### src/rtl/pulse_width_meter_pkg.sv
// Shared definitions for pulse_width_meter and its sibling Counter block:
// FSM state encoding, default width limit and the counter-width helper.
package pulse_width_meter_pkg;

    // Default largest measurable width; Counter uses the same limit.
    localparam int DEFAULT_MAX_N       = 255;
    localparam int DEFAULT_SYNC_STAGES = 2;

    typedef enum logic [1:0] {
        IDLE    = 2'd0,
        ARM     = 2'd1,
        MEASURE = 2'd2,
        DONE    = 2'd3
    } state_t;

    // Bits needed to hold values 0..max_n inclusive.
    function automatic int ctr_size(input int max_n);
        return (max_n < 1) ? 1 : $clog2(max_n + 1);
    endfunction

endpackage

### src/rtl/pulse_width_meter_if.sv
// Control/result bundle of pulse_width_meter.
//
// Handshake: start is a one-cycle request with no ready; the meter only
// accepts it in IDLE or DONE and ignores it elsewhere (busy tells the
// requester when it would be ignored). done_sig is a one-cycle valid with
// no back-pressure; meas_val and overflow are valid in that cycle and then
// hold until the next accepted start.
interface pulse_width_meter_if #(
    parameter int MAX_N = pulse_width_meter_pkg::DEFAULT_MAX_N
);
    localparam int CTR_SIZE = pulse_width_meter_pkg::ctr_size(MAX_N);

    logic                start;
    logic                sig_in;
    logic [CTR_SIZE-1:0] meas_val;
    logic                done_sig;
    logic                busy;
    logic                overflow;

    // Requester side: arms the meter and supplies the line to measure.
    modport master (
        output start,
        output sig_in,
        input  meas_val,
        input  done_sig,
        input  busy,
        input  overflow
    );

    // Meter side.
    modport slave (
        input  start,
        input  sig_in,
        output meas_val,
        output done_sig,
        output busy,
        output overflow
    );

endinterface

### src/rtl/pulse_width_meter_edge_sync.sv
// edge_sync: SYNC_STAGES-deep synchronizer for an asynchronous line plus one
// history flop for edge detection. Legal SYNC_STAGES range is 2..4.
// Reusable by the other bus-sniffing blocks.
module edge_sync #(
    parameter int SYNC_STAGES = 2
) (
    input  logic clk,
    input  logic rst,
    input  logic d,
    output logic s_q,
    output logic rise,
    output logic fall
);

    logic [SYNC_STAGES-1:0] sync_ff;
    logic                   s_prev;

    // Shift the raw line through the synchronizer and keep one cycle of history.
    always_ff @(posedge clk or negedge rst) begin
        if (!rst) begin
            sync_ff <= '0;
            s_prev  <= 1'b0;
        end else begin
            sync_ff <= {sync_ff[SYNC_STAGES-2:0], d};
            s_prev  <= sync_ff[SYNC_STAGES-1];
        end
    end

    assign s_q  = sync_ff[SYNC_STAGES-1];
    assign rise = s_q & ~s_prev;
    assign fall = ~s_q & s_prev;

endmodule

### src/rtl/pulse_width_meter.sv
// pulse_width_meter: arms on start, waits for a rising edge on the
// asynchronous sig_in, counts sys_clk cycles while it stays high and
// reports the width with a one-cycle done_sig. Widths of MAX_N or more
// saturate at MAX_N with overflow set.
// Optional feature macro: PULSE_WIDTH_METER_TIMEOUT_EN -- ARM gives up after
// MAX_N cycles without a rise and reports meas_val=0 with overflow=1.
module pulse_width_meter
    import pulse_width_meter_pkg::*;
#(
    parameter int MAX_N       = DEFAULT_MAX_N,
    parameter int SYNC_STAGES = DEFAULT_SYNC_STAGES
) (
    input  logic                      sys_clk,
    input  logic                      rst,
    pulse_width_meter_if.slave        bus,
    output state_t                    state_dbg
);

    localparam int CTR_SIZE = ctr_size(MAX_N);
    localparam logic [CTR_SIZE-1:0] MAX_VAL  = CTR_SIZE'(MAX_N);
    localparam logic [CTR_SIZE-1:0] LAST_VAL = CTR_SIZE'(MAX_N - 1);
    localparam logic [CTR_SIZE-1:0] ONE      = CTR_SIZE'(1);

    state_t              state;
    logic [CTR_SIZE-1:0] counter;
    logic [CTR_SIZE-1:0] meas_val;
    logic                done_sig;
    logic                busy;
    logic                overflow;

    logic s_q;
    logic rise;
    logic fall;

    edge_sync #(
        .SYNC_STAGES (SYNC_STAGES)
    ) u_edge_sync (
        .clk  (sys_clk),
        .rst  (rst),
        .d    (bus.sig_in),
        .s_q  (s_q),
        .rise (rise),
        .fall (fall)
    );

    // Measurement FSM with registered outputs. The saturation check fires
    // on the MAX_N-th high cycle (counter already at MAX_N-1 and the line
    // still high), so a pulse of exactly MAX_N cycles reports overflow.
    // In ARM the counter doubles as the timeout wait counter when enabled.
    always_ff @(posedge sys_clk or negedge rst) begin
        if (!rst) begin
            state    <= IDLE;
            counter  <= '0;
            meas_val <= '0;
            done_sig <= 1'b0;
            busy     <= 1'b0;
            overflow <= 1'b0;
        end else begin
            done_sig <= 1'b0;
            case (state)
                IDLE: begin
                    if (bus.start) begin
                        state    <= ARM;
                        counter  <= '0;
                        meas_val <= '0;
                        overflow <= 1'b0;
                        busy     <= 1'b1;
                    end
                end

                ARM: begin
                    if (rise) begin
                        if (MAX_N == 1) begin
                            state    <= DONE;
                            meas_val <= MAX_VAL;
                            overflow <= 1'b1;
                            done_sig <= 1'b1;
                            busy     <= 1'b0;
                        end else begin
                            state   <= MEASURE;
                            counter <= ONE;
                        end
                    end
`ifdef PULSE_WIDTH_METER_TIMEOUT_EN
                    else if (counter == LAST_VAL) begin
                        state    <= DONE;
                        meas_val <= '0;
                        overflow <= 1'b1;
                        done_sig <= 1'b1;
                        busy     <= 1'b0;
                    end else begin
                        counter <= counter + ONE;
                    end
`endif
                end

                MEASURE: begin
                    if (!s_q) begin
                        state    <= DONE;
                        meas_val <= counter;
                        done_sig <= 1'b1;
                        busy     <= 1'b0;
                    end else if (counter == LAST_VAL) begin
                        state    <= DONE;
                        counter  <= MAX_VAL;
                        meas_val <= MAX_VAL;
                        overflow <= 1'b1;
                        done_sig <= 1'b1;
                        busy     <= 1'b0;
                    end else begin
                        counter <= counter + ONE;
                    end
                end

                DONE: begin
                    if (bus.start) begin
                        state    <= ARM;
                        counter  <= '0;
                        meas_val <= '0;
                        overflow <= 1'b0;
                        busy     <= 1'b1;
                    end else begin
                        state <= IDLE;
                    end
                end

                default: begin
                    state <= IDLE;
                    busy  <= 1'b0;
                end
            endcase
        end
    end

    assign bus.meas_val = meas_val;
    assign bus.done_sig = done_sig;
    assign bus.busy     = busy;
    assign bus.overflow = overflow;
    assign state_dbg    = state;

    // Falling-edge strobe is not needed here; it exists for other users of edge_sync.
    logic unused_fall;
    assign unused_fall = fall;

endmodule

### src/flat_wrapper.sv
// flat-port wrapper written by rule: the top's interface ports become plain ports
module pulse_width_meter_flat import pulse_width_meter_pkg::*;
#(
    parameter int MAX_N       = DEFAULT_MAX_N,
    parameter int SYNC_STAGES = DEFAULT_SYNC_STAGES
)
  (sys_clk, rst, state_dbg, bus_start, bus_sig_in, bus_meas_val, bus_done_sig, bus_busy, bus_overflow);
  pulse_width_meter_if #(.MAX_N(MAX_N)) bus_i ();
  input  logic sys_clk;
  input  logic rst;
  output state_t state_dbg;
  input wire logic [$bits(bus_i.start)-1:0] bus_start;
  input wire logic [$bits(bus_i.sig_in)-1:0] bus_sig_in;
  output wire logic [$bits(bus_i.meas_val)-1:0] bus_meas_val;
  output wire logic [$bits(bus_i.done_sig)-1:0] bus_done_sig;
  output wire logic [$bits(bus_i.busy)-1:0] bus_busy;
  output wire logic [$bits(bus_i.overflow)-1:0] bus_overflow;
  assign bus_i.start = bus_start;
  assign bus_i.sig_in = bus_sig_in;
  assign bus_meas_val = bus_i.meas_val;
  assign bus_done_sig = bus_i.done_sig;
  assign bus_busy = bus_i.busy;
  assign bus_overflow = bus_i.overflow;
  pulse_width_meter #(.MAX_N(MAX_N), .SYNC_STAGES(SYNC_STAGES)) u_core (.sys_clk(sys_clk), .rst(rst), .bus(bus_i), .state_dbg(state_dbg));
endmodule
### config.mk
export PLATFORM = asap7
export DESIGN_NAME = pulse_width_meter_flat
export DESIGN_NICKNAME = d
export VERILOG_FILES = /design/src/rtl/pulse_width_meter_pkg.sv /design/src/rtl/pulse_width_meter_if.sv /design/src/rtl/pulse_width_meter_edge_sync.sv /design/src/rtl/pulse_width_meter.sv /design/src/flat_wrapper.sv
export SDC_FILE = /design/constraint.sdc
export NUM_CORES = 1
export LEC_CHECK = 0
export ABC_AREA = 1
export BUFFER_PORTS_ARGS = -buffer_cell BUFx2_ASAP7_75t_R
export CORE_MARGIN = 1.2
export CORE_UTILIZATION = 40
export CORNER = BC
export DETAILED_ROUTE_END_ITERATION = 7
export PLACE_DENSITY = 0.71
export SYNTH_ARGS = -nofsm -noshare
export SYNTH_HDL_FRONTEND = slang
export SYNTH_HIERARCHICAL = 1
export SYNTH_MINIMUM_KEEP_SIZE = 0
export SYNTH_SLANG_ARGS = --single-unit
### constraint.sdc
# times in ps, capacitances in fF
create_clock -name sys_clk -period 470 [get_ports sys_clk]
set_input_delay 117.5 -clock sys_clk [delete_from_list [all_inputs] [get_ports sys_clk]]
set_output_delay 117.5 -clock sys_clk [all_outputs]
set_load 10 [all_outputs]
# Word level (Yosys, flattened, before mapping)
# Index checks and enable logic that the tools add are counted.
op_classes:
  bitwise: 2
  mux: 25
  reduce_logical: 7
  add_sub_neg: 1
  eq_ne: 10
ops:
  columns: ["op", "n"]
  rows:
  - ["2-to-1 mux 8 bit", 6]
  - ["case mux 8 bit (3 select lines)", 1]
  - ["case mux 8 bit (2 select lines)", 1]
  - ["2-to-1 mux 1 bit", 10]
  - ["AND reduction 3 bit", 3]
  - ["adder 8 x 1 -> 8 bit, second input constant", 1]
  - ["== test 8 bit, second input constant", 1]
  - ["2-to-1 mux 2 bit", 4]
  - ["case mux 2 bit (4 select lines)", 1]
  - ["inequality test 2 x 1 -> 1 bit, second input constant", 3]
  - ["== test 2 bit, second input constant", 2]
  - ["inequality test 2 bit, second input constant", 2]
  - ["case mux 1 bit (2 select lines)", 2]
  - ["AND reduction 4 bit", 1]
  - ["inequality test 3 x 2 -> 1 bit, second input constant", 1]
  - ["== test 2 x 1 -> 1 bit, second input constant", 1]
  - ["zero test 2 bit", 1]
  - ["nonzero test 2 bit", 1]
  - ["OR reduction 2 bit", 1]
  - ["AND 1 bit", 1]
  - ["inverter 1 bit", 1]
word_totals:
  out_inout_bits: 13
  inputBits: 4
  word_cells: 53
  regBits: 24

# Depth between registers and ports, before layout
# Gate-level depths: netlist (run 1).
logic_depth:
  ltp_word: 4
  depth_mapped: 8
  ltp_nobuf: 7

# By module
# The synthesis (run 1) kept the hierarchy.
by_module_without_submodules:
  columns: ["module", "cells_each", "area_each_um2", "instances", "seq_area_each_um2"]
  rows:
  - ["pulse_width_meter", 143, 20.835, 1, 7.961]
  - ["edge_sync", 9, 1.604, 1, 1.137]

# Worst setup path before layout (run 1)
# No wires, ideal clock.
synth_timing:
  path_type: "in2reg"
  from: "input port bus_start"
  to: "register u_core.counter[5]"
  path_slack_ps: 268.8
  arrival_ps: 186.1
  path_stages: 6
  n_path_buf: 0
  t_required_ps: 454.9
  setup_time_ps: 15.1
  path_cell_list: "INVx1 -> NAND2x1 -> NAND2x2 -> NOR2x2 -> INVx3 -> OAI21x1"
synth_between:
  elab_chain_len: 2
synth_rtl:
  columns: ["element", "line_no", "rtl"]
  rows:
  - ["from (decl)", "flat_wrapper.sv:12", "input wire logic [$bits(bus_i.start)-1:0] bus_start;"]
  - ["inequality test 2 x 1 -> 1 bit (no source line)", null, null]
  - ["AND reduction 3 bit (no source line)", null, null]
  - ["to (signal assigned)", "pulse_width_meter.sv:111", "counter <= counter + ONE;"]
  - ["to (decl)", "pulse_width_meter.sv:25", "logic [CTR_SIZE-1:0] counter;"]
# No other way between the ends.
# A chain may end at the register's enable or synchronous reset.

# Worst setup path after layout (run 1)
layout_timing:
  from: "register u_core.state[1], in the netlist u_core/state_dbg[1]"
  to: "output port state_dbg[1]"
layout_lines:
  columns: ["element", "line_no", "rtl"]
  rows:
  - ["from (decl)", "pulse_width_meter.sv:24", "state_t state;"]
  - ["from (signal assigned)", "pulse_width_meter.sv:52", "state <= IDLE;"]
  - ["from (signal assigned)", "pulse_width_meter.sv:63", "state <= ARM;"]
  - ["from (signal assigned)", "pulse_width_meter.sv:74", "state <= DONE;"]
  - ["to (decl)", "flat_wrapper.sv:11", "output state_t state_dbg;"]
# No word-level cell between the ends.

==> impl_metrics.tcl, run 1 <==
set metrics [dict create \
    drt-initial-drc-count 26 \
    wirelength_m2_um 141 \
    syn_area_per_cell_um2 0.1476 \
    via_per_inst 5.149 \
    htreeDepth 1 \
    die_area_um2 97.32 \
    clkLatencyLatePin_ps 37 \
    setup_tns_ps 0 \
    placed_area_um2 25.00 \
    vias 1241 \
    finalCriticalPeriod_ps 277.9 \
    cp.required_ps 353 \
    worstReg2RegStart "u_core/state_dbg[1]$_DFFE_PN0P_" \
    clock_path_buffers 2 \
    io_pins 17 \
    firstDrtPassIters 2 \
    n_antenna_cell 0 \
    drc 0 \
    cts.clk_slew.worst_paths_ps 31 \
    peakVddDrop_v 0.002104 \
    holdPathEnd "u_core/u_edge_sync/sync_ff[1]$_DFF_PN0_" \
    relSlewSlack 0.7198 \
    hold_path_startpoint "u_core/u_edge_sync/sync_ff[0]$_DFF_PN0_" \
    post-cts-setup-buffers 0 \
    finalNonFillerCells 241 \
    m4_length_um 9 \
    status "complete, no violations" \
    cts_buffers 3 \
    fp.dieW_um 9.865 \
    path_max_fanout 6 \
    clockRootBuffer "BUFx2" \
    crit_start "u_core/state_dbg[1]$_DFFE_PN0P_" \
    grt_pass1_vias 1160 \
    rr_worst_depth 4 \
    rsz0062_at_grt "no" \
    grt_max_degree 25 \
    min_path_cells 1 \
    rows 27 \
    cts_tree "built" \
    cp-start-kind "register" \
    cts.hold.buffers_added 0 \
    cts-resized-gates 0 \
    drt-total-wl_um 302 \
    wl_m3_um 143 \
    syn_inst 151 \
    setup_viol 0 \
    worstReg2RegEnd "u_core/bus.meas_val[4]$_DFFE_PN0P_" \
    final-max-slew-violation-count 0 \
    finalHoldViolCount 0 \
    initial_core_util 0.4134 \
    core_area_um2 53.93 \
    synth_area_um2 22.29 \
    area_growth_syn_to_layout_pct 13.93 \
    grt-ovfl-total 0 \
    total_leakage_power_uw 0.01145 \
    antenna_left 0 \
    cts.sinks 24 \
    cpMaxStageDelayCell "DFFASRHQNx1" \
    portBuffers 16 \
    tightestPinTransition_ps 89.66 \
    fin_nets 192 \
    critPathMaxStageDelay_ps 81 \
    yosys_warnings 34 \
    final_area_um2 25.40 \
    reg2reg_slack_ps 245 \
    hold_class "register to register" \
    cap_violations 0 \
    post-place-cells 237 \
    grt_pass1_wl_um 542 \
    max_freq_mhz 3599 \
    dpl.hpwl_um 243.7 \
    fin_worst_skew_ps 3.224 \
    wl_per_cell_um 1.253 \
    p_per_area_nw_per_um2 15790 \
    gp_congestion 0.5300 \
    cp.arrival_ps 160 \
    fin_util 0.4709 \
    layout-drive-gt1-share 0.2674 \
    path_cells "INVx8, BUFx2" \
    fin_crit_sh 0.5913 \
    grt.total_usage 0.04221 \
    dieHeight_um 9.865 \
    path_class "register to primary output" \
    cp-end-kind "primary output" \
]
-- worst max path at each step --
stage	to	slack, ps	cells past startpoint
4_1_cts	state_dbg[1]	192	2
5_1_grt	state_dbg[1]	188	2
3_5_place_dp	state_dbg[1]	237	2
2_1_floorplan	u_core/counter[5]$_DFFE_PN0P_	269	6
6_report	state_dbg[1]	192	2
3_3_place_gp	state_dbg[1]	239	2
-- sequential cells by signal, indices dropped and copies added (netlist names) --
name                        count
u_core/bus.busy                 1
u_core/bus.done_sig             1
u_core/bus.meas_val             8
u_core/state_dbg                2
u_core/u_edge_sync/sync_ff      2
u_core/counter                  8
u_core/u_edge_sync/s_prev       1
u_core/bus.overflow             1
-- layout make-up --
class / count / area, um2
fillers: 287 / 28.53
multi-input cells: 91 / 10.50
flip-flops and latches: 24 / 9.098
inverters: 28 / 1.618
well taps: 54 / 1.575
repair buffers: 16 / 1.166
tie cells: 24 / 1.050
clock buffers: 4 / 0.3937
-- routing by layer --
layer | GRT usage | share of wire
M4 | 0.01028 | 0.030
M5 | 0.01324 | 0.023
M7 | 0 | 0
M2 | 0.1018 | 0.47
M6 | 0 | 0
M3 | 0.08046 | 0.47
-- power by group --
part	internal, uW	switching [uW]
Clock	18.3	24.2
Combinational	68.7	170
Sequential	90.2	29.8
Total	177	224
-- placed cells by master, fill, tap and decap left out --
cell type    instances
BUFx8                1
NOR3x1               2
BUFx2               19
NOR2x1               8
OA21x2              12
AOI21x1              5
AND2x4               1
NAND3x1              9
NAND2x1             10
NOR2x2               4
TIEHIx1             24
OAI21x1             27
AND2x2               2
XNOR2x1              1
INVx2                2
AND3x1               1
DFFASRHQNx1         24
INVx8                1
INVx4                2
AO21x1               5
INVx3                1
INVx1               21
INVx11               1
NAND2x2              3
XOR2x2               1
-- stage by stage --
stage / total power, uW / worst slack (ps) / hold slack, ps
2_1_floorplan: 352.2 / 268.8 / 30.83
3_3_place_gp: 361.7 / 239.0 / 31.29
3_5_place_dp: 362.9 / 237.5 / 31.20
4_1_cts: 404.4 / 192.4 / 31.67
5_1_grt: 416.4 / 187.5 / 32.97
6_report: 401.1 / 192.1 / 31.60
-- critical path, delay by kind of cell, from the launching register on --
kind                   cells  cell delay [ps]
buffers and inverters      2               40
DFF                        1               81
Power figures use the tool's default switching activity.
==> run 2, diff against run 1 <==
Settings changed: PLACE_DENSITY 0.71 to 0.73.
Clock period 470 ps to 230 ps, I/O delays scaled along.
==> run 2 against run 1 <==
Against the previous run:
- worst setup slack worse by 180 ps
- highest routed layer unchanged
- routed wire length is 4.0% higher
- clock skew is 0.081 ps lower
- largest cell class unchanged
- critical endpoint is now state_dbg[0]
==> impl_metrics.tcl, run 2 (same netlist as run 1, synthesis figures left out) <==
set metrics [dict create \
    max_freq_mhz 4692 \
    power.internal_uw 348.8 \
    final-max-slew-violation-count 0 \
    fin_nets 194 \
    finalHoldViolCount 0 \
    clkPwrFrac 0.079 \
    seqPwrFrac 0.299 \
    tightestPinTransition_ps 86.81 \
    total_leakage_power_uw 0.01144 \
    rsz0062_at_grt "no" \
    initial_core_util 0.4134 \
    cts_tree "built" \
    grt.total_usage 0.04295 \
    rows 27 \
    antenna_left 0 \
    multi_input_area_um2 10.50 \
    reg2reg_slack_ps 26 \
    finalCriticalPeriod_ps 213.1 \
    die_area_um2 97.32 \
    firstDrtPassIters 2 \
    cp.arrival_ps 156 \
    gp_congestion 0.5293 \
    holdPathEnd "u_core/u_edge_sync/sync_ff[0]$_DFF_PN0_" \
    worstReg2RegStart "u_core/state_dbg[1]$_DFFE_PN0P_" \
    cts.clk_slew.worst_paths_ps 29 \
    fillers 310 \
    dieHeight_um 9.865 \
    htreeDepth 1 \
    rr_worst_depth 6 \
    worstReg2RegEnd "u_core/bus.busy$_DFFE_PN0P_" \
    final_cell_mix "27 x OAI21x1, 24 x DFFASRHQNx1, 24 x TIEHIx1" \
    clockRootBuffer "BUFx2" \
    setup_viol 0 \
    p_per_area_nw_per_um2 31810 \
    layout_commonest_cell "OAI21x1" \
    setup_tns_ps 0 \
    dpl.hpwl_um 265 \
    cap_violations 0 \
    via_per_inst 5.368 \
    min_path_cells 1 \
    portBuffers 16 \
    critPathTopFamily "flip-flops" \
    layout-drive-gt1-share 0.2713 \
    pwr-share-comb 0.623 \
    critPathBufInv 2 \
    cp-start-kind "register" \
    drc 0 \
    cp.required_ps 173 \
    fin_worst_skew_ps 3.143 \
    fin_util 0.4709 \
    grt_pass1_vias 1254 \
    seqCellArea_um2 9.098 \
    power_switching_uw 459.0 \
    drt-total-wl_um 314 \
    cts.sinks 24 \
    grt_pass1_wl_um 554 \
    grt-ovfl-total 0 \
    hold_path_startpoint "bus_sig_in" \
    cpMaxStageDelayCell "DFFASRHQNx1" \
    n_antenna_cell 0 \
    switching_share 0.5682 \
    core_area_um2 53.93 \
    cts_buffers 3 \
    status "complete, no violations" \
    drt-initial-drc-count 17 \
    path_class "register to primary output" \
    vias 1299 \
    cp-end-kind "primary output" \
    area_growth_syn_to_layout_pct 13.93 \
    path_max_fanout 6 \
    cts.hold.buffers_added 0 \
    io_pins 17 \
    fp.dieW_um 9.865 \
    relSlewSlack 0.7287 \
    grt_max_degree 25 \
    clkLatencyLatePin_ps 36 \
    post-cts-setup-buffers 0 \
    wl_per_cell_um 1.298 \
    cts-resized-gates 0 \
    peakVddDrop_v 0.005507 \
    critPathMaxStageDelay_ps 73 \
    fin_crit_sh 0.9267 \
    clock_path_buffers 2 \
    largestRegisters "u_core/bus.meas_val x8, u_core/counter x8" \
    hold_class "primary input to register" \
    path_cells "INVx4, BUFx2" \
]
[run 2: changes by cell type in the layout (fill, tap and decap cells not counted), sizes merged]
| cell | before | now |
|---|---|---|
| BUF | 20 | 21 |
[run 2: per-stage QoR]
step           std cells  worst slack [ps]  power (uW)  cell area, um2  hold slack, ps
6_report             242             16.86       807.8           25.40           17.77
5_1_grt              242             11.15       836.5           25.40           15.83
4_1_cts              242             16.44       812.9           25.40           17.35
3_5_place_dp         239             31.53       752.6           25.18           31.89
3_3_place_gp         239             33.15       749.3           25.18           31.22
2_1_floorplan        173             54.18       719.8           23.26           30.83
[run 2: per-layer routing]
layer | track usage | up-vias | wire length, um
M4 | 0.01192 | 7 | 15
M5 | 0.01111 | 0 | 7
M3 | 0.08521 | 50 | 152
M6 | 0 | 0 | 0
M1 | - | 527 | -
M2 | 0.1005 | 715 | 138
M7 | 0 | - | 0
[run 2: worst max-delay path by stage]
stage,from,endpoint,slack (ps),depth (start not counted)
CTS,u_core/state_dbg[0]$_DFFE_PN0P_,state_dbg[0],16,2
floorplan,u_core/u_edge_sync/sync_ff[1]$_DFF_PN0_,u_core/bus.busy$_DFFE_PN0P_,54,8
detailed placement,u_core/state_dbg[1]$_DFFE_PN0P_,u_core/bus.busy$_DFFE_PN0P_,32,6
finish,u_core/state_dbg[0]$_DFFE_PN0P_,state_dbg[0],17,2
global placement,u_core/state_dbg[1]$_DFFE_PN0P_,u_core/bus.meas_val[7]$_DFFE_PN0P_,33,6
global route,u_core/state_dbg[0]$_DFFE_PN0P_,state_dbg[0],11,2
[run 2: final cells by class]
class	count	area share
clock buffers	3	0.008611
inverters	28	0.06372
multi-input cells	91	0.4133
flip-flops and latches	24	0.3582
well taps	54	0.06200
tie cells	24	0.04133
repair buffers	18	0.05281
[run 2: power groups by stage]
stage | Combinational, uW | Clock, uW | Sequential, uW
2_1_floorplan | 495 | 0 | 225
3_3_place_gp | 504 | 0 | 246
3_5_place_dp | 506 | 0 | 246
4_1_cts | 506 | 64.3 | 242
5_1_grt | 523 | 68.7 | 245
6_report | 503 | 63.6 | 241
